**config.mk**
```make
export PLATFORM = asap7
export DESIGN_NAME = fifo_1d_64to16_flat
export DESIGN_NICKNAME = d
export VERILOG_FILES = /design/src/rtl/fifo_1d_64to16_if.sv /design/src/rtl/fifo_1d_64to16.sv /design/src/flat_wrapper.sv
export SDC_FILE = /design/constraint.sdc
export NUM_CORES = 1
export LEC_CHECK = 0
export ABC_AREA = 1
export BUFFER_PORTS_ARGS = -buffer_cell BUFx2_ASAP7_75t_R
export CAP_MARGIN = 20
export CELL_PAD_IN_SITES_DETAIL_PLACEMENT = 1
export CELL_PAD_IN_SITES_GLOBAL_PLACEMENT = 1
export CORE_AREA = 1 1 12.5 21.2
export CORNER = BC
export CTS_BUF_LIST = BUFx4_ASAP7_75t_R BUFx8_ASAP7_75t_R BUFx16f_ASAP7_75t_R
export CTS_CLUSTER_SIZE = 40
export DETAILED_ROUTE_END_ITERATION = 10
export DIE_AREA = 0 0 13.5 22.2
export PLACE_DENSITY_LB_ADDON = 0.1
export SLEW_MARGIN = 25
export SYNTH_ARGS = -nofsm -noshare
export SYNTH_HDL_FRONTEND = slang
export SYNTH_SLANG_ARGS = --single-unit
```
**constraint.sdc**
```tcl
# times in ps, capacitances in fF
create_clock -name clk -period 310 [get_ports clk]
set_input_delay 62 -clock clk [delete_from_list [all_inputs] [get_ports clk]]
set_output_delay 62 -clock clk [all_outputs]
set_load 10 [all_outputs]
```
**src/rtl/fifo_1d_64to16_if.sv**
```systemverilog
// Bus bundle for the 64-to-16 downsizer: word input side (a_*), parcel output
// side (b_*) and the stream-redirect flush.
interface fifo_1d_64to16_if;
    logic        flush;
    logic [63:0] a_data;
    logic [1:0]  a_offset;
    logic        a_valid;
    logic        a_ready;
    logic [15:0] b_data;
    logic        b_valid;
    logic        b_ready;

    // FIFO side
    modport slave (
        input  flush, a_data, a_offset, a_valid, b_ready,
        output a_ready, b_data, b_valid
    );

    // Producer/consumer side
    modport master (
        output flush, a_data, a_offset, a_valid, b_ready,
        input  a_ready, b_data, b_valid
    );
endinterface

```
**src/rtl/fifo_1d_64to16.sv**
```systemverilog
// Width downsizer FIFO: stores 64-bit words and emits them as 16-bit parcels,
// high parcel first, starting each word at its stored parcel offset.
module fifo_1d_64to16 #(
    parameter int DEPTH = 2
) (
    input  logic                    clk,
    input  logic                    rst,
    fifo_1d_64to16_if.slave         io_bus
);

    localparam int PW = (DEPTH > 1) ? $clog2(DEPTH) : 1;
    localparam int CW = $clog2(DEPTH + 1);
    localparam logic [CW-1:0] FULL = CW'(DEPTH);

    logic [63:0]   r_data [DEPTH];
    logic [1:0]    r_off  [DEPTH];
    logic [PW-1:0] r_wrPtr;
    logic [PW-1:0] r_rdPtr;
    logic [CW-1:0] r_count;
    logic [1:0]    r_pidx;

    logic          w_aReady;
    logic          w_bValid;
    logic          w_push;
    logic          w_pop;
    logic          w_retire;
    logic [PW-1:0] w_rdNext;
    logic [63:0]   w_head;

    // Readiness comes only from registered state plus flush/rst, never from b_ready.
    assign w_aReady = (r_count != FULL) && !io_bus.flush && !rst;
    assign w_bValid = (r_count != '0) && !rst;

    assign w_push   = io_bus.a_valid && w_aReady;
    assign w_pop    = w_bValid && io_bus.b_ready && !io_bus.flush;
    assign w_retire = w_pop && (r_pidx == 2'd3);
    assign w_rdNext = r_rdPtr + PW'(1);
    assign w_head   = r_data[r_rdPtr];

    assign io_bus.a_ready = w_aReady;
    assign io_bus.b_valid = w_bValid;

    always_comb begin
        io_bus.b_data = w_head[63:48];
        case (r_pidx)
            2'd0: io_bus.b_data = w_head[63:48];
            2'd1: io_bus.b_data = w_head[47:32];
            2'd2: io_bus.b_data = w_head[31:16];
            2'd3: io_bus.b_data = w_head[15:0];
            default: io_bus.b_data = w_head[63:48];
        endcase
    end

    // Storage RAM is deliberately left out of reset.
    always_ff @(posedge clk) begin
        if (w_push) begin
            r_data[r_wrPtr] <= io_bus.a_data;
            r_off[r_wrPtr]  <= io_bus.a_offset;
        end
    end

    always_ff @(posedge clk) begin
        if (rst || io_bus.flush) begin
            r_wrPtr <= '0;
            r_rdPtr <= '0;
            r_count <= '0;
            r_pidx  <= '0;
        end else begin
            if (w_push) begin
                r_wrPtr <= r_wrPtr + PW'(1);
            end
            if (w_retire) begin
                r_rdPtr <= w_rdNext;
            end

            if (w_push && !w_retire) begin
                r_count <= r_count + CW'(1);
            end else if (!w_push && w_retire) begin
                r_count <= r_count - CW'(1);
            end

            // A new head takes its offset from RAM, or straight from the input
            // when it is being written in this very cycle.
            if (w_retire) begin
                if (r_count > CW'(1)) begin
                    r_pidx <= r_off[w_rdNext];
                end else if (w_push) begin
                    r_pidx <= io_bus.a_offset;
                end else begin
                    r_pidx <= '0;
                end
            end else if (w_push && (r_count == '0)) begin
                r_pidx <= io_bus.a_offset;
            end else if (w_pop) begin
                r_pidx <= r_pidx + 2'd1;
            end
        end
    end

endmodule

```
**src/flat_wrapper.sv**
```systemverilog
// flat-port wrapper written by rule: the top's interface ports become plain ports
module fifo_1d_64to16_flat 
#(
    parameter int DEPTH = 2
)
  (clk, rst, io_bus_flush, io_bus_a_data, io_bus_a_offset, io_bus_a_valid, io_bus_b_ready, io_bus_a_ready, io_bus_b_data, io_bus_b_valid);
  fifo_1d_64to16_if io_bus_i ();
  input  logic clk;
  input  logic rst;
  input wire logic [$bits(io_bus_i.flush)-1:0] io_bus_flush;
  input wire logic [$bits(io_bus_i.a_data)-1:0] io_bus_a_data;
  input wire logic [$bits(io_bus_i.a_offset)-1:0] io_bus_a_offset;
  input wire logic [$bits(io_bus_i.a_valid)-1:0] io_bus_a_valid;
  input wire logic [$bits(io_bus_i.b_ready)-1:0] io_bus_b_ready;
  output wire logic [$bits(io_bus_i.a_ready)-1:0] io_bus_a_ready;
  output wire logic [$bits(io_bus_i.b_data)-1:0] io_bus_b_data;
  output wire logic [$bits(io_bus_i.b_valid)-1:0] io_bus_b_valid;
  assign io_bus_i.flush = io_bus_flush;
  assign io_bus_i.a_data = io_bus_a_data;
  assign io_bus_i.a_offset = io_bus_a_offset;
  assign io_bus_i.a_valid = io_bus_a_valid;
  assign io_bus_i.b_ready = io_bus_b_ready;
  assign io_bus_a_ready = io_bus_i.a_ready;
  assign io_bus_b_data = io_bus_i.b_data;
  assign io_bus_b_valid = io_bus_i.b_valid;
  fifo_1d_64to16 #(.DEPTH(DEPTH)) u_core (.clk(clk), .rst(rst), .io_bus(io_bus_i));
endmodule
```
* Yosys cells after proc, flatten, opt, wreduce, memory -nomap -nowiden *
Memory sizes are Yosys's and may differ from the RTL's. A register that Yosys moved wholly into a read port is not among the register bits.
Cells that the tools add are included.

word-level totals
  word-level logic and storage cells = 48
  memories kept = 2
  RAM bits = 132
  output and inout port bits = 18
  flip-flop bits (word level) = 6
  input port bits = 71

memory list
  memory         words  bits a word  rd ports  clocked after memory_dff  wr ports  RTL line              source
  u_core.r_data  2      64           1         1                         1         fifo_1d_64to16.sv:15  logic [63:0] r_data [DEPTH];
  u_core.r_off   2      2            1         0                         1         fifo_1d_64to16.sv:16  logic [1:0] r_off [DEPTH];

operators by class
  add/subtract/negate cells = 5
  muxes and demuxes = 12
  reductions and logical operators = 20
  magnitude comparators = 1
  equal/unequal tests = 4

operators with widths
  operator               count
  $pmux W16 S4           1
  $mux W2                7
  $logic_and A1 B1 Y1    10
  $add A2 B1 Y2 const B  2
  $eq A2 B2 Y1 const B   2
  $logic_not A1 Y1       4
  $logic_not A2 Y1       2
  $mux W1                4
  $reduce_bool A2 Y1     2
  $reduce_bool A3 Y1     1
  $add A1 B1 Y1 const B  2
  $eq A2 B1 Y1 const B   1
  $gt A2 B1 Y1 const B   1
  $ne A2 B2 Y1 const B   1
  $sub A2 B1 Y2 const B  1
  $logic_or A1 B1 Y1     1

* Longest topological paths before layout *
Gate-level depths: netlist (run 1).

  depth after elaboration = 8
  mapped depth = 10
  depth with buffers taken out = 8

* Worst setup path after synthesis (run 1) *
Ideal clock, no wire load.

  path kind = flip-flop to output port
  from = register u_core.r_pidx[1]
  to = output io_bus_b_data[0]
  path slack = 54.7 ps
  path buffers = 1
  data required time = 248.0 ps
  stages on the path, launching flop included = 8
  arrival time = 193.3 ps
  cell sequence = DFFHQNx1 > INVx1 > NOR2x1 > INVx1 > BUFx2 > AO21x1 > AOI21x1 > OR4x1

between the ends
  longest elaborated chain between the ends = 2
  elaborated cells between the ends (all ways) = 5
  those cells by class = eq/ne: 3; mux: 1; reduce/logical: 1

RTL lines
  element                               RTL line              source
  start: declaration                    fifo_1d_64to16.sv:20  logic [1:0] r_pidx;
  start signal: assignment              fifo_1d_64to16.sv:86  r_pidx <= r_off[w_rdNext];
  start signal: assignment              fifo_1d_64to16.sv:88  r_pidx <= io_bus.a_offset;
  start signal: assignment              fifo_1d_64to16.sv:93  r_pidx <= io_bus.a_offset;
  $eq A2 B2 Y1 (tied with other cells)  fifo_1d_64to16.sv:45  case (r_pidx)
  $pmux W16 S4 (*)                      fifo_1d_64to16.sv:45
  end: declaration                      flat_wrapper.sv:16    output wire logic [$bits(io_bus_i.b_data)-1:0] io_bus_b_data;

Mark *: on every way between the ends. The rest lies on a longest branch, timed or not.

==> flow_metrics.env, run 1 <==
export IMPL_seqCellArea_sq_um=40.6
export IMPL_dieArea_sq_um=300
export IMPL_first_global_vias=6589
export IMPL_avgSynthCellArea_sq_um=0.136
export IMPL_slew_viol_final=0
export IMPL_slew_limit_headroom=0.699
export IMPL_max_freq_mhz=3150
export IMPL_synth_top_area_cell="DFFHQNx1"
export IMPL_num_rows=74
export IMPL_postLayoutSetupSlackWorst_ps=-7.31
export IMPL_hpwl_um=1560
export IMPL_skew_ps=8.05
export IMPL_area_growth_pct=28.7
export IMPL_cts_path_max_buffers=2
export IMPL_cp_required_ps=248
export IMPL_fin_crit_ps=317
export IMPL_synth_seq_area_share=0.440
export IMPL_port_buffers=88
export IMPL_clock_latency_ps=80
export IMPL_fill_cells=1509
export IMPL_synth_most_common_cell="NAND2x1"
export IMPL_syn_num_nets=750
export IMPL_crit_type="reg2out"
export IMPL_vdd_drop_max_mv=5.43
export IMPL_via_per_inst=6.58
export IMPL_coreArea_sq_um=229
export IMPL_syn_inst=679
export IMPL_cap_viol_max_count=0
export IMPL_dp_cells=881
export IMPL_die_h_um=22.2
export IMPL_drt_total_wl_um=2380
export IMPL_track_usage=0.100
export IMPL_grt_setup_unrepaired="true"
export IMPL_drt_iter0_markers=53
export IMPL_ys_types=28
export IMPL_synth_ff_type="DFFHQNx1"
export IMPL_wirelength_m2_um=897
export IMPL_root_buffer="BUFx4"
export IMPL_grt_ovfl_total=0
export IMPL_post_drt_wl_per_cell_um=2.36
export IMPL_ys_seq_elements=139
export IMPL_route_m4_wl_um=120
export IMPL_drtAntennaViolNets=0
export IMPL_ys_top_cells_by_count="NAND2x1 (157), DFFHQNx1 (139), OA21x2 (135), AOI21x1 (50), AO21x1 (49)"
export IMPL_drive_gt1_frac=0.470
export IMPL_cp_max_fo=7
export IMPL_drc=0
export IMPL_worst_slew_pin_slew_ps=96.4
export IMPL_dieWidth_um=13.5
export IMPL_post_route_period_util=1.02
export IMPL_final_nets=915
export IMPL_clock_sink_count=139
export IMPL_setup_violations=16
export IMPL_yosysTopAreaCellShare=0.440
export IMPL_yosys_warnings=1
export IMPL_status="finished, violations left"
export IMPL_clk_pin_slew_ps=11
export IMPL_power_density_mw_per_mm2=19300
export IMPL_syn_area_sq_um=92.2
export IMPL_finalPower_w=0.00229
export IMPL_hold_class="in2reg"
export IMPL_start_util=0.403
export IMPL_hold_violations=0
export IMPL_dp_slack_ps=36.6
export IMPL_whs_ps=3.35
export IMPL_cp_end_kind="primary output"
export IMPL_dr_wl_m3_um=1310
export IMPL_grt_pass1_wl_um=3610
export IMPL_vias=6608
export IMPL_drt_pass1_iter_count=3
export IMPL_startpoint_type="flop"
export IMPL_cts_buffers=17
export IMPL_instances_no_fill=1005
export IMPL_crit_arrival_ps=255
export IMPL_htreeDepth=4
export IMPL_violations="setup timing"
export IMPL_multi_input_area_sq_um=46.3
export IMPL_static_leakage_power_nw=84.2
export IMPL_finalWeightedCongestion=0.527
export IMPL_pin_count=89
export IMPL_grt_max_degree=55
export IMPL_async_flop_share=0
export IMPL_synth_area_top_cells="DFFHQNx1 (44%), OA21x2 (15%), NAND2x1 (15%), AOI21x1 (6.3%), AO21x1 (4.6%)"
export IMPL_cts_tree="done"
export IMPL_diodes=0
[state kept, by name, summed over array words and instances, names as in the netlist, named ones only]
| signal | cells |
|---|---|
| u_core.r_data | 128 |
| u_core.r_off | 4 |
| u_core.r_count | 2 |
| u_core.r_pidx | 2 |
| u_core.r_rdPtr | 1 |
| u_core.r_wrPtr | 1 |
[placed cells by master (no fill, tap or decap), types with 3 or more instances in the layout]
cell type / count
NAND2x1: 155
DFFHQNx1: 136
OA21x2: 135
BUFx2: 134
AOI21x1: 50
AO21x1: 49
BUFx6f: 31
INVx1: 26
BUFx16f: 19
OA211x2: 17
OR4x1: 15
BUFx3: 13
BUFx8: 8
OAI21x1: 7
NAND2x2: 6
INVx4: 6
NOR2x1: 5
INVx3: 4
BUFx4: 4
BUFx12f: 4
NOR2x2: 3
AOI22x1: 3
AND2x2: 3
AND3x1: 3
DFFHQNx2: 3
INVx2: 3
[logic make-up after synthesis]
logic type,Yosys count,share of synthesized area
compound gates,262,0.296
simple gates,195,0.195
flops,139,0.440
buf+inv,80,0.0644
xor+xnor,3,0.00522
[critical path: stages, from the launching register on]
cell      delay (ps)
DFFHQNx2          41
BUFx6f            19
BUFx12f           17
BUFx8             19
OA211x2           23
OR4x1             31
BUFx6f            18
[path summary, 6_finish.rpt]
path                                        from                              to  slack [ps]  cells past startpoint
setup / recovery                            flop               io_bus_b_data[12]          -7                      6
hold / removal                  io_bus_a_data[8]   u_core.r_data[0][8]$_DFFE_PP_           3                      2
setup reg to reg  u_core.r_count[1]$_SDFFE_PP0P_  u_core.r_data[1][51]$_DFFE_PP_          52                      7
hold reg to reg    u_core.r_data[0][8]$_DFFE_PP_   u_core.r_data[0][8]$_DFFE_PP_          45                      2
[through the flow]
| stage | TNS [ps] | area [sq um] | util |
|---|---|---|---|
| floorplan | 0 | 92.2 | - |
| detailed placement | 0 | 101 | 0.441 |
| global route | -192 | 119 | 0.519 |
| global placement | 0 | 101 | 0.441 |
| CTS | -108 | 117 | 0.512 |
| finish | -86.4 | 119 | 0.519 |
[power breakdown]
group / switching, W / total (W) / internal (W)
Combinational: 0.000188 / 0.000434 / 0.000245
Sequential: 0.0000815 / 0.000917 / 0.000835
Clock: 0.000310 / 0.000938 / 0.000628
Total: 0.000579 / 0.00229 / 0.00171
[repair_timing]
| action | in CTS | in global routing |
|---|---|---|
| setup endpoints to repair | 16 | 16 |
| resized for setup | 77 | 6 |
| endpoints found under the hold margin | 96 | 22 |
| hold buffers | 50 | 12 |
| setup buffers | 15 | 5 |
| pin swaps | 16 | 19 |
| cloned | 9 | 2 |
[area by class of cell]
| type | count | area share |
|---|---|---|
| Sequential cell | 139 | 0.342 |
| Timing Repair inverter | 1 | 0.000737 |
| Inverter | 32 | 0.0139 |
| Clock inverter | 6 | 0.00332 |
| Clock buffer | 26 | 0.0562 |
| Timing Repair Buffer | 191 | 0.157 |
| Multi-Input combinational cell | 462 | 0.391 |
| Tap cell | 148 | 0.0364 |
[metal layers]
metal,global-route usage,part of all wire,up-vias
M6,0,0,0
M5,0.0260,0.021,0
M7,0,0,-
M3,0.225,0.55,226
M1,-,-,2620
M2,0.204,0.38,3710
M4,0.0284,0.051,52
Power figures use the tool's default switching activity.
==> inputs of run 2 (changes only) <==
--- a/config.mk
+++ b/config.mk
@@ -12,7 +12,6 @@
 export CELL_PAD_IN_SITES_GLOBAL_PLACEMENT = 1
 export CORE_AREA = 1 1 12.5 21.2
 export CORNER = BC
-export CTS_BUF_LIST = BUFx4_ASAP7_75t_R BUFx8_ASAP7_75t_R BUFx16f_ASAP7_75t_R
 export CTS_CLUSTER_SIZE = 40
 export DETAILED_ROUTE_END_ITERATION = 10
 export DIE_AREA = 0 0 13.5 22.2
==> run 2 against run 1 <==
  * The run now ends clean
  * Highest routed layer unchanged
  * Maximum frequency grew 4.7%
  * Sequential share of layout area grew 2.6 points
  * Largest cell class unchanged
  * Count of clock-buffer cells in the layout grew 3
  * Sequential power is essentially flat
  * Critical endpoint is now io_bus_b_data[3]
  * Global-route usage shrank 0.48 points
  * Via count shrank 5.2%
  * First-iteration DRC count grew 77%
  * Core utilization shrank 3.7 points
  * Register-to-register slack is essentially flat
  * Die area is the same
  * Clock power shrank 25%
  * Final area shrank 7.2%
==> flow_metrics.env, run 2 (synthesis results as in run 1) <==
export IMPL_status="completed"
export IMPL_cp_end_kind="primary output"
export IMPL_drt_pass1_iter_count=4
export IMPL_die_h_um=22.2
export IMPL_cts_buffers=17
export IMPL_pin_count=89
export IMPL_grt_setup_unrepaired="true"
export IMPL_root_buffer="BUFx4"
export IMPL_slew_viol_final=0
export IMPL_post_route_period_util=0.978
export IMPL_grt_ovfl_total=0
export IMPL_via_per_inst=6.70
export IMPL_hpwl_um=1560
export IMPL_area_growth_pct=19.4
export IMPL_first_global_vias=6195
export IMPL_grt_max_degree=55
export IMPL_power_density_mw_per_mm2=18400
export IMPL_drt_total_wl_um=2280
export IMPL_drt_iter0_markers=94
export IMPL_layout_common_cells="NAND2x1 (156), DFFHQNx1 (136), OA21x2 (135), BUFx2 (75), AOI21x1 (50)"
export IMPL_largest_registers="u_core.r_data x128, u_core.r_off x4"
export IMPL_start_util=0.403
export IMPL_port_buffers=88
export IMPL_vdd_drop_max_mv=3.85
export IMPL_cp_required_ps=248
export IMPL_worst_slew_pin_slew_ps=103
export IMPL_cp_max_fo=9
export IMPL_cts_tree="done"
export IMPL_clock_sink_count=139
export IMPL_cap_viol_max_count=0
export IMPL_startpoint_type="flop"
export IMPL_largest_register="u_core.r_data"
export IMPL_static_leakage_power_nw=75.8
export IMPL_setup_tns_ps=0
export IMPL_crit_arrival_ps=241
export IMPL_crit_type="reg2out"
export IMPL_post_drt_wl_per_cell_um=2.44
export IMPL_vias=6263
export IMPL_drtAntennaViolNets=0
export IMPL_largest_reg_flops=128
export IMPL_htreeDepth=4
export IMPL_finalCoreUtilization=0.481
export IMPL_cts_path_max_buffers=2
export IMPL_cts_hold_buf=0
export IMPL_max_freq_mhz=3300
export IMPL_hold_violations=0
export IMPL_slew_limit_headroom=0.679
export IMPL_skew_ps=4.30
export IMPL_setup_violations=0
export IMPL_final_nets=845
export IMPL_diodes=0
export IMPL_clock_latency_ps=63
export IMPL_dieArea_sq_um=300
export IMPL_drc=0
export IMPL_dieWidth_um=13.5
export IMPL_drive_gt1_frac=0.422
export IMPL_track_usage=0.0953
export IMPL_final_common_cell="NAND2x1"
export IMPL_finalWeightedCongestion=0.527
export IMPL_clk_pin_slew_ps=11
export IMPL_grt_pass1_wl_um=3430
export IMPL_coreArea_sq_um=229
export IMPL_hold_class="in2reg"
export IMPL_num_rows=74
export IMPL_fin_crit_ps=303
==> run 2: cell types whose count changed in the layout (fill, tap and decap cells not counted), sizes merged <==
cell,delta
BUF,-66
INV,-3
NAND2,-1
==> run 2: layout make-up <==
| type | instances | area [sq um] |
|---|---|---|
| fill | 1470 | 119 |
| timing repair inverter | 1 | 0.0729 |
| sequential | 139 | 40.6 |
| multi-input combinational | 461 | 46.1 |
| clock inverter | 3 | 0.219 |
| timing repair buffer | 122 | 12.1 |
| clock buffer | 29 | 5.03 |
| inverter | 32 | 1.62 |
| tap | 148 | 4.32 |
==> run 2: worst max-delay path: stages (launching register included) <==
cell and delay [ps]:
DFFHQNx2 42, BUFx6f 18, BUFx6f 15, BUFx16f 16, NAND2x1 6, OA211x2 27, OR4x1 27, BUFx3 22
==> run 2: timing repair <==
| item | CTS | global route |
|---|---|---|
| resized for setup | 26 | 24 |
| pin swaps | 1 | 10 |
| cloned | 3 | 3 |
| setup endpoints to repair | 16 | 15 |
| setup buffers | 9 | 8 |
==> run 2: worst paths after layout <==
kind,from,end,slack [ps],cells after the start
max,flop,io_bus_b_data[3],7,7
min,io_bus_a_data[24],u_core.r_data[0][24]$_DFFE_PP_,14,2
max reg2reg,u_core.r_count[1]$_SDFFE_PP0P_,u_core.r_data[1][51]$_DFFE_PP_,52,7
min reg2reg,u_core.r_data[0][8]$_DFFE_PP_,u_core.r_data[0][8]$_DFFE_PP_,45,2
==> run 2: through the flow <==
step / setup WS (ps) / std cells / area, sq um / hold slack, ps / total power [W]
3_3_place_gp: 38.7 / 881 / 101 / 44.4 / 0.00132
5_1_grt: -2.48 / 935 / 110 / 9.38 / 0.00208
6_report: 6.86 / 935 / 110 / 13.8 / 0.00202
4_1_cts: -0.474 / 925 / 108 / 11.8 / 0.00203
2_1_floorplan: 54.7 / 679 / 92.2 / 43.1 / 0.00125
3_5_place_dp: 36.6 / 881 / 101 / 44.8 / 0.00132
==> run 2: report_power, final <==
part | total (W) | internal, W | switching [W]
sequential | 0.000915 | 0.000835 | 0.0000807
combinational | 0.000400 | 0.000220 | 0.000180
clock | 0.000708 | 0.000436 | 0.000272
total | 0.00202 | 0.00149 | 0.000532
==> run 2: per-layer routing <==
layer	global-route usage	up-vias	wire length, um
M3	0.208	219	1240
M2	0.194	3512	858
M7	0	-	0
M6	0	0	0
M1	-	2479	-
M4	0.0299	53	123
M5	0.0305	0	66
==> inputs of run 3 (changes only) <==
--- a/config.mk
+++ b/config.mk
@@ -10,11 +10,11 @@
 export CAP_MARGIN = 20
 export CELL_PAD_IN_SITES_DETAIL_PLACEMENT = 1
 export CELL_PAD_IN_SITES_GLOBAL_PLACEMENT = 1
-export CORE_AREA = 1 1 12.5 21.2
+export CORE_AREA = 1 1 12 20.3
 export CORNER = BC
 export CTS_CLUSTER_SIZE = 40
 export DETAILED_ROUTE_END_ITERATION = 10
-export DIE_AREA = 0 0 13.5 22.2
+export DIE_AREA = 0 0 13 21.3
 export PLACE_DENSITY_LB_ADDON = 0.1
 export SLEW_MARGIN = 25
 export SYNTH_ARGS = -nofsm -noshare
==> run 3 against run 2 <==
  * Final area rose by 0.37%
  * Maximum frequency fell by 0.40%
  * First-iteration DRC count fell by 22%
  * Largest cell class unchanged
  * Non-clock buffer count did not move
  * Core utilization rose by 4.5 points
  * Hold slack improved by 0.55 ps
  * Via count fell by 0.97%
  * Clock power rose by 19%
  * Power rose by 7.1%
  * Flip-flop and latch count did not move
  * Sequential share of layout area fell by 0.14 points
==> flow_metrics.env, run 3 (synthesis results as in run 1) <==
export IMPL_status="completed"
export IMPL_dp_slack_ps=44.6
export IMPL_start_util=0.439
export IMPL_postLayoutSetupSlackWorst_ps=5.63
export IMPL_startpoint_type="flop"
export IMPL_area_growth_pct=19.9
export IMPL_drt_pass1_iter_count=3
export IMPL_drc=0
export IMPL_largest_reg_flops=128
export IMPL_post_drt_wl_per_cell_um=2.35
export IMPL_crit_arrival_ps=242
export IMPL_cp_required_ps=248
export IMPL_cts_buffers=17
export IMPL_drt_iter0_markers=73
export IMPL_max_freq_mhz=3290
export IMPL_switchingPower_w=0.000547
export IMPL_track_usage=0.0943
export IMPL_drive_gt1_frac=0.421
export IMPL_drt_total_wl_um=2180
export IMPL_startpoint="u_core.r_pidx[0]$_SDFFE_PP0P_"
export IMPL_switching_share=0.253
export IMPL_hold_class="in2reg"
export IMPL_fin_crit_ps=304
export IMPL_instances_no_fill=928
export IMPL_hpwl_um=1550
export IMPL_largest_register="u_core.r_data"
export IMPL_hold_start="io_bus_a_data[42]"
export IMPL_htreeDepth=4
export IMPL_clock_sink_count=139
export IMPL_cts_hold_buf=0
export IMPL_skew_ps=3.47
export IMPL_static_leakage_power_nw=74.8
export IMPL_grt_ovfl_total=0
export IMPL_layout_common_cells="NAND2x1 (156), DFFHQNx1 (136), OA21x2 (135), BUFx2 (73), AOI21x1 (50)"
export IMPL_clock_latency_ps=62
export IMPL_drtAntennaViolNets=0
export IMPL_power_density_mw_per_mm2=19600
export IMPL_slew_limit_headroom=0.755
export IMPL_cts_tree="done"
export IMPL_cap_viol_max_count=0
export IMPL_cts_path_max_buffers=2
export IMPL_grt_setup_unrepaired="true"
export IMPL_final_common_cell="NAND2x1"
export IMPL_port_buffers=88
export IMPL_reg2reg_slack_ps=58
export IMPL_grt_max_degree=57
export IMPL_dieArea_sq_um=277
export IMPL_diodes=0
export IMPL_via_per_inst=6.68
export IMPL_die_h_um=21.3
export IMPL_pin_count=89
export IMPL_finalPower_w=0.00217
export IMPL_seqPwrFrac=0.422
export IMPL_coreArea_sq_um=210
export IMPL_setup_violations=0
export IMPL_root_buffer="BUFx4"
export IMPL_num_rows=71
export IMPL_cp_max_fo=17
export IMPL_comb_power_share=0.187
export IMPL_post_route_period_util=0.982
export IMPL_largest_registers="u_core.r_data x128, u_core.r_off x4"
export IMPL_rr_startpoint="u_core.r_count[1]$_SDFFE_PP0P_"
export IMPL_finalCoreUtilization=0.526
export IMPL_dp_cells=880
export IMPL_worst_slew_pin_slew_ps=78.3
export IMPL_grt_pass1_wl_um=3240
export IMPL_slew_viol_final=0
export IMPL_p_int_w=0.00162
export IMPL_cp_end_kind="primary output"
export IMPL_final_nets=844
export IMPL_hold_violations=0
export IMPL_vdd_drop_max_mv=10.1
export IMPL_vias=6202
export IMPL_pwr_share_clk=0.391
export IMPL_whs_ps=14.3
export IMPL_finalWeightedCongestion=0.530
export IMPL_first_global_vias=6187
export IMPL_crit_type="reg2out"
export IMPL_dieWidth_um=13
export IMPL_fill_cells=1414
export IMPL_clk_pin_slew_ps=12
## run 3: cell count changes in the layout (fill, tap and decap cells not counted), sizes merged
cell  change
BUF       -1
## run 3: layout make-up
type | instances | area (sq um) | share of cell area
Sequential cell | 139 | 40.6 | 0.367
Clock buffer | 28 | 6.12 | 0.0554
Tap cell | 142 | 4.14 | 0.0375
Clock inverter | 4 | 0.321 | 0.00290
Inverter | 32 | 1.59 | 0.0144
Multi-Input combinational cell | 461 | 46.2 | 0.418
Timing Repair Buffer | 122 | 11.6 | 0.105
## run 3: metal layers
layer,up-vias,track usage,share of wire,wire (um)
M1,2477,-,-,-
M2,3452,0.190,0.37,802
M3,221,0.211,0.54,1190
M4,52,0.0268,0.062,135
M5,0,0.0271,0.026,57
M6,0,0,0,0
M7,-,0,0,0
## run 3: critical path, stage by stage (launching register included)
cell      delay [ps]
DFFHQNx2          53
BUFx6f            18
AND2x6            20
OA211x2           33
OR4x1             27
BUFx3             21
## run 3: power by group through the flow
stage	registers, W	logic (W)	clock network (W)
5_1_grt	0.000920	0.000421	0.000873
2_1_floorplan	0.000926	0.000320	0
3_5_place_dp	0.000935	0.000386	0
4_1_cts	0.000915	0.000399	0.000852
6_report	0.000914	0.000405	0.000846
3_3_place_gp	0.000933	0.000382	0
## run 3: path summary, 6_finish.rpt
kind | endpoint | depth (start not counted)
setup / recovery | io_bus_b_data[3] | 5
hold / removal | u_core.r_data[0][42]$_DFFE_PP_ | 2
setup reg to reg | u_core.r_data[1][63]$_DFFE_PP_ | 7
hold reg to reg | u_core.r_data[0][9]$_DFFE_PP_ | 2
## run 3: per-stage QoR
stage               area, sq um  TNS, ps
finish                      111        0
global route                111   -0.494
global placement            101        0
floorplan                  92.2        0
detailed placement          101        0
CTS                         108   -0.966
## run 3: repair_timing
action | 4_1_cts | 5_1_grt
gates resized for setup | 29 | 27
pin swaps | 0 | 11
setup buffers | 4 | 9
setup endpoints to repair | 16 | 16
cloned | 0 | 3
